--- src/rtl/bus_snoop_responder_if.sv ---
// Request channel (cache -> responder) and snoop response channel (responder -> cache).
interface bus_snoop_responder_if #(
   parameter int ADDR_W = 32
);
   logic              bus_valid;
   logic              bus_ready;
   logic [1:0]        bus_op;
   logic [ADDR_W-1:0] bus_addr;
   logic              snoop_valid;
   logic              snoop_ready;
   logic [1:0]        snoop_result;
   logic              snoop_c;

   modport master (
      output bus_valid, bus_op, bus_addr, snoop_ready,
      input  bus_ready, snoop_valid, snoop_result, snoop_c
   );

   modport slave (
      input  bus_valid, bus_op, bus_addr, snoop_ready,
      output bus_ready, snoop_valid, snoop_result, snoop_c
   );
endinterface

--- src/rtl/bus_snoop_responder.sv ---
// Shared-bus snoop responder: one operation in flight, snoop result after a fixed latency,
// plus saturating per-operation statistics counters.
module bus_snoop_responder #(
   parameter int ADDR_W  = 32,
   parameter int LATENCY = 2,
   parameter int CNT_W   = 16
) (
   input  logic                 clk,
   input  logic                 rstb,
   bus_snoop_responder_if.slave bus,
   input  logic                 cnt_clr,
   output logic [CNT_W-1:0]     read_cnt,
   output logic [CNT_W-1:0]     write_cnt,
   output logic [CNT_W-1:0]     inv_cnt,
   output logic [CNT_W-1:0]     rwim_cnt,
   output logic [CNT_W-1:0]     hitm_cnt
);

   localparam logic [1:0] OP_READ   = 2'd0;
   localparam logic [1:0] OP_WRITE  = 2'd1;
   localparam logic [1:0] OP_INV    = 2'd2;
   localparam logic [1:0] OP_RWIM   = 2'd3;
   localparam logic [1:0] RES_HIT   = 2'b00;
   localparam logic [1:0] RES_HITM  = 2'b01;
   localparam logic [1:0] RES_NOHIT = 2'b10;
   localparam logic [3:0] LAT_M1    = 4'(LATENCY - 1);

   typedef enum logic [1:0] {
      ST_IDLE = 2'd0,
      ST_WAIT = 2'd1,
      ST_RESP = 2'd2
   } state_t;

   function automatic logic [1:0] snoop_decode(input logic [1:0] op, input logic [1:0] addr_lo);
      logic [1:0] res;
      if (op == OP_WRITE) begin
         res = RES_NOHIT;
      end else begin
         case (addr_lo)
            2'b00:   res = RES_HIT;
            2'b01:   res = RES_HITM;
            default: res = RES_NOHIT;
         endcase
      end
      return res;
   endfunction

   function automatic logic [CNT_W-1:0] sat_inc(input logic [CNT_W-1:0] v);
      return (&v) ? v : v + CNT_W'(1);
   endfunction

   state_t            r_state;
   logic              r_bus_ready;
   logic              r_snoop_valid;
   logic [1:0]        r_snoop_result;
   logic              r_snoop_c;
   logic [1:0]        r_op;
   logic [ADDR_W-1:0] r_addr;
   logic [3:0]        r_lat_cnt;
   logic [CNT_W-1:0]  r_read_cnt;
   logic [CNT_W-1:0]  r_write_cnt;
   logic [CNT_W-1:0]  r_inv_cnt;
   logic [CNT_W-1:0]  r_rwim_cnt;
   logic [CNT_W-1:0]  r_hitm_cnt;

   logic [1:0] w_res_now;
   logic [1:0] w_res_cap;
   logic       w_accept;
   logic       w_hitm_done;
   logic       w_unused_addr;

   assign w_res_now     = snoop_decode(bus.bus_op, bus.bus_addr[1:0]);
   assign w_res_cap     = snoop_decode(r_op, r_addr[1:0]);
   assign w_accept      = r_bus_ready & bus.bus_valid;
   assign w_hitm_done   = r_snoop_valid & bus.snoop_ready & (r_snoop_result == RES_HITM);
   assign w_unused_addr = ^r_addr[ADDR_W-1:2];

   // Request/response sequencing with registered handshake and snoop outputs
   always_ff @(posedge clk or posedge rstb) begin
      if (rstb) begin
         r_state        <= ST_IDLE;
         r_bus_ready    <= 1'b1;
         r_snoop_valid  <= 1'b0;
         r_snoop_result <= RES_NOHIT;
         r_snoop_c      <= 1'b0;
         r_op           <= OP_READ;
         r_addr         <= '0;
         r_lat_cnt      <= 4'd0;
      end else begin
         case (r_state)
            ST_IDLE: begin
               if (bus.bus_valid) begin
                  r_op        <= bus.bus_op;
                  r_addr      <= bus.bus_addr;
                  r_lat_cnt   <= LAT_M1;
                  r_bus_ready <= 1'b0;
                  if (LATENCY > 1) begin
                     r_state <= ST_WAIT;
                  end else begin
                     r_state        <= ST_RESP;
                     r_snoop_valid  <= 1'b1;
                     r_snoop_result <= w_res_now;
                     r_snoop_c      <= (w_res_now != RES_NOHIT);
                  end
               end
            end
            ST_WAIT: begin
               r_lat_cnt <= r_lat_cnt - 4'd1;
               if (r_lat_cnt == 4'd1) begin
                  r_state        <= ST_RESP;
                  r_snoop_valid  <= 1'b1;
                  r_snoop_result <= w_res_cap;
                  r_snoop_c      <= (w_res_cap != RES_NOHIT);
               end
            end
            ST_RESP: begin
               // Result stays on the bus after the handshake; only valid and C drop
               if (bus.snoop_ready) begin
                  r_state       <= ST_IDLE;
                  r_bus_ready   <= 1'b1;
                  r_snoop_valid <= 1'b0;
                  r_snoop_c     <= 1'b0;
               end
            end
            default: begin
               r_state       <= ST_IDLE;
               r_bus_ready   <= 1'b1;
               r_snoop_valid <= 1'b0;
               r_snoop_c     <= 1'b0;
            end
         endcase
      end
   end

   // Saturating statistics; a clear in the same cycle as an increment wins
   always_ff @(posedge clk or posedge rstb) begin
      if (rstb) begin
         r_read_cnt  <= '0;
         r_write_cnt <= '0;
         r_inv_cnt   <= '0;
         r_rwim_cnt  <= '0;
         r_hitm_cnt  <= '0;
      end else if (cnt_clr) begin
         r_read_cnt  <= '0;
         r_write_cnt <= '0;
         r_inv_cnt   <= '0;
         r_rwim_cnt  <= '0;
         r_hitm_cnt  <= '0;
      end else begin
         if (w_accept) begin
            case (bus.bus_op)
               OP_READ:  r_read_cnt  <= sat_inc(r_read_cnt);
               OP_WRITE: r_write_cnt <= sat_inc(r_write_cnt);
               OP_INV:   r_inv_cnt   <= sat_inc(r_inv_cnt);
               OP_RWIM:  r_rwim_cnt  <= sat_inc(r_rwim_cnt);
               default:  r_read_cnt  <= r_read_cnt;
            endcase
         end
         if (w_hitm_done) begin
            r_hitm_cnt <= sat_inc(r_hitm_cnt);
         end
      end
   end

   assign bus.bus_ready    = r_bus_ready;
   assign bus.snoop_valid  = r_snoop_valid;
   assign bus.snoop_result = r_snoop_result;
   assign bus.snoop_c      = r_snoop_c;
   assign read_cnt         = r_read_cnt;
   assign write_cnt        = r_write_cnt;
   assign inv_cnt          = r_inv_cnt;
   assign rwim_cnt         = r_rwim_cnt;
   assign hitm_cnt         = r_hitm_cnt;

endmodule

--- src/flat_wrapper.sv ---
// flat-port wrapper written by rule: the top's interface ports become plain ports
module bus_snoop_responder_flat 
#(
   parameter int ADDR_W  = 32,
   parameter int LATENCY = 2,
   parameter int CNT_W   = 16
)
  (clk, rstb, cnt_clr, read_cnt, write_cnt, inv_cnt, rwim_cnt, hitm_cnt, bus_bus_valid, bus_bus_op, bus_bus_addr, bus_snoop_ready, bus_bus_ready, bus_snoop_valid, bus_snoop_result, bus_snoop_c);
  bus_snoop_responder_if #(.ADDR_W(ADDR_W)) bus_i ();
  input  logic clk;
  input  logic rstb;
  input  logic cnt_clr;
  output logic [CNT_W-1:0] read_cnt;
  output logic [CNT_W-1:0] write_cnt;
  output logic [CNT_W-1:0] inv_cnt;
  output logic [CNT_W-1:0] rwim_cnt;
  output logic [CNT_W-1:0] hitm_cnt;
  input wire logic [$bits(bus_i.bus_valid)-1:0] bus_bus_valid;
  input wire logic [$bits(bus_i.bus_op)-1:0] bus_bus_op;
  input wire logic [$bits(bus_i.bus_addr)-1:0] bus_bus_addr;
  input wire logic [$bits(bus_i.snoop_ready)-1:0] bus_snoop_ready;
  output wire logic [$bits(bus_i.bus_ready)-1:0] bus_bus_ready;
  output wire logic [$bits(bus_i.snoop_valid)-1:0] bus_snoop_valid;
  output wire logic [$bits(bus_i.snoop_result)-1:0] bus_snoop_result;
  output wire logic [$bits(bus_i.snoop_c)-1:0] bus_snoop_c;
  assign bus_i.bus_valid = bus_bus_valid;
  assign bus_i.bus_op = bus_bus_op;
  assign bus_i.bus_addr = bus_bus_addr;
  assign bus_i.snoop_ready = bus_snoop_ready;
  assign bus_bus_ready = bus_i.bus_ready;
  assign bus_snoop_valid = bus_i.snoop_valid;
  assign bus_snoop_result = bus_i.snoop_result;
  assign bus_snoop_c = bus_i.snoop_c;
  bus_snoop_responder #(.ADDR_W(ADDR_W), .LATENCY(LATENCY), .CNT_W(CNT_W)) u_core (.clk(clk), .rstb(rstb), .bus(bus_i), .cnt_clr(cnt_clr), .read_cnt(read_cnt), .write_cnt(write_cnt), .inv_cnt(inv_cnt), .rwim_cnt(rwim_cnt), .hitm_cnt(hitm_cnt));
endmodule
--- config.mk ---
export PLATFORM = ihp-sg13g2
export DESIGN_NAME = bus_snoop_responder_flat
export DESIGN_NICKNAME = d
export VERILOG_FILES = /design/src/rtl/bus_snoop_responder_if.sv /design/src/rtl/bus_snoop_responder.sv /design/src/flat_wrapper.sv
export SDC_FILE = /design/constraint.sdc
export NUM_CORES = 1
export LEC_CHECK = 0
export BUFFER_PORTS_ARGS = -buffer_cell sg13g2_buf_2
export CAP_MARGIN = 20
export CORE_MARGIN = 25
export CORE_UTILIZATION = 35
export DETAILED_ROUTE_END_ITERATION = 8
export PLACE_DENSITY = 0.6
export REMOVE_ABC_BUFFERS = 1
export SLEW_MARGIN = 20
export SYNTH_ARGS = -nofsm -noshare
export SYNTH_HDL_FRONTEND = slang
export SYNTH_SLANG_ARGS = --single-unit
--- constraint.sdc ---
create_clock -name clk -period 2.1 [get_ports clk]
set_input_delay 0.21 -clock clk [delete_from_list [all_inputs] [get_ports clk]]
set_output_delay 0.21 -clock clk [all_outputs]
set_load 0.005 [all_outputs]
==> impl_metrics.yaml <==
floorplanning:
  io_pins: 124
  die_w_um: 216
  tap_cells: 0
  start_util: 0.359
  num_rows: 43
  die_h_um: 216
  dieArea_um2: 46600
  core_um2: 26800
drt:
  drc: 0
  wl_per_cell_um: 28.8
  vias: 4686
  routed_wl_um: 20600
  initialDrtViolationCount: 347
  route.antenna.remaining_nets: 0
  dr.pass1.iters: 4
  via_per_inst: 6.54
clock_network:
  ctsHoldBuffers: 0
  clk_path_buf_depth: 2
  numCtsBuffers: 17
  insertion_delay_ns: 0.30
  cts_resized: 0
  clock_sinks: 95
  cts_tree: "done"
  cts_setup_buffers: 0
  h-tree-depth: 4
  cts.clk_slew.worst_paths_ns: 0.03
  cts-root-buf: "buf_8"
sta:
  maxSlewHeadroom: 0.806
  hold_viol: 0
  drv_fanout: 1
  rsz0062_at_grt: "false"
  fin_skew_ns: 0.00494
  period_minus_slack_ns: 1.50
  setup_viol: 0
  fmaxAchievable_mhz: 665
  finalCritPeriodShare: 0.716
  hold_ws_ns: 0.117
  final.setup.tns_ns: 0
  slew_violations: 0
  tightest_slew_ns: 0.486
setup_path:
  critPathMaxFanout: 7
  cp.arrival_ns: 1.68
  required_ns: 2.28
  worst-setup-path-type: "reg2reg"
  critPathLaunchType: "flip-flop"
  endpoint_kind: "flip-flop"
synthesis:
  synthTopCellsByCount: "95 x dfrbpq_1, 53 x a21oi_1, 50 x inv_1, 50 x nor2_1, 50 x nor3_1"
  synth-xor-area-share: 0
  synth_cell_type_count: 29
  synth-seq-cells: 95
  yosysTopAreaCellShare: 0.483
  yosysMostFrequentCell: "dfrbpq_1"
  synth_area_per_cell_um2: 15.7
  yosys.area.top_type: "dfrbpq_1"
  syn_inst: 612
  synth_comb_area_leader: "simple AND/OR/NAND/NOR gates"
  synth.area.mux_share: 0.0546
  synth_area_um2: 9640
  yosys_warnings: 1
  synth-simple-area-share: 0.303
  synth-main-ff-cell: "dfrbpq_1"
  ys_top_cells_by_area: "dfrbpq_1 48%, mux2_1 5.5%, a21oi_1 5.0%"
  ys_seq_area_frac: 0.483
  synth_compound_area_frac: 0.0934
grt:
  grt.overflow.total: 0
  track_usage: 0.0603
  grt_pass1_wl_um: 32100
  antenna_found_initial: 0
  grt_pass1_vias: 4782
  grt_max_degree: 17
placed_design:
  hpwl_um: 16100
  io_buffers: 93
  gp_congestion: 0.494
  post_dp_cell_area_um2: 10400
final_layout:
  nets: 757
  syn_to_final_growth_pct: 15.9
  final_util: 0.416
  drive_gt1_frac: 0.166
  design_area_um2: 11200
  antenna_cells: 0
run:
  max_cap_viol_count: 0
worst_hold_path:
  hold_path_class: "in2reg"
power:
  ir_drop_mv: 7.57
  power_density_nw_per_um2: 433
  total_power_mw: 4.84
  p_leak_nw: 1030
status:
  status: "complete, but fails checks"
  violations: "max-fanout violations"
per-stage QoR:
stage | cells | setup WS, ns
after detailed placement | 699 | 0.512
after global placement | 699 | 0.537
final | 717 | 0.597
after floorplan | 566 | 0.0439
after global routing | 717 | 0.432
after CTS | 717 | 0.582
cells by family after synthesis:
| kind of cell | count (synthesis) |
|---|---|
| AND/OR/NAND/NOR | 300 |
| AO/OA/AOI/OAI | 92 |
| multiplexers | 29 |
| flip-flops | 95 |
| buffers and inverters | 96 |
area by class of cell:
type / instances / area [um^2]
Clock buffer: 17 / 749
Clock inverter: 1 / 5.44
Timing Repair Buffer: 133 / 1140
Fill cell: 1664 / 15700
Inverter: 50 / 272
Multi-Input combinational cell: 421 / 4350
Sequential cell: 95 / 4650
final timing paths:
kind                                     startpoint              endpoint  slack [ns]  cells past startpoint
worst min-delay path                bus_bus_addr[0]      u_core.r_addr[0]        0.12                      2
worst max-delay path            u_core.write_cnt[5]   u_core.write_cnt[1]        0.60                      4
worst min register to register       u_core.r_op[1]        u_core.r_op[1]        0.30                      2
min in group asynchronous                      rstb     u_core.inv_cnt[7]        0.29                      2
worst max register to register  u_core.write_cnt[5]   u_core.write_cnt[1]        0.60                      4
max in group asynchronous                      rstb  u_core.write_cnt[11]        1.25                      4
state kept, by name (all words and copies together), names as in the netlist:
signal	cells
u_core.hitm_cnt	16
u_core.inv_cnt	16
u_core.read_cnt	16
u_core.rwim_cnt	16
u_core.write_cnt	16
u_core.r_lat_cnt	4
u_core.bus.snoop_result	2
u_core.r_addr	2
u_core.r_op	2
u_core.r_state	2
u_core.bus.bus_ready	1
u_core.bus.snoop_c	1
u_core.bus.snoop_valid	1
report_power, final:
part           switching [mW]  total [mW]  internal, mW
logic                   0.241       0.423         0.182
registers              0.0802        2.73          2.64
clock network           0.546        1.69          1.14
total                   0.867        4.84          3.97
layout by cell type, fill, tap and decap left out, types with 16 or more instances in the layout:
master	instances
nor4_1	24
buf_16	16
o21ai_1	23
dfrbpq_1	95
a21oi_1	53
nor2_1	50
nand2_1	25
nand3_1	34
buf_1	38
buf_2	95
mux2_1	29
nand4_1	27
nor2b_1	30
nor3_1	50
and4_1	18
inv_1	51
critical path: stages (launching register included):
cell and delay (ns):
dfrbpq_1 0.25, nand4_1 0.34, nor4_1 0.50, nor3_1 0.13, mux2_1 0.16
per-layer routing:
layer,track usage,wire length (um),vias to the layer above
Metal3,0.0928,8930,68
Metal1,-,-,2465
Metal4,0,282,0
Metal5,0,0,-
Metal2,0.155,11400,2153
Power figures use the tool's default switching activity.
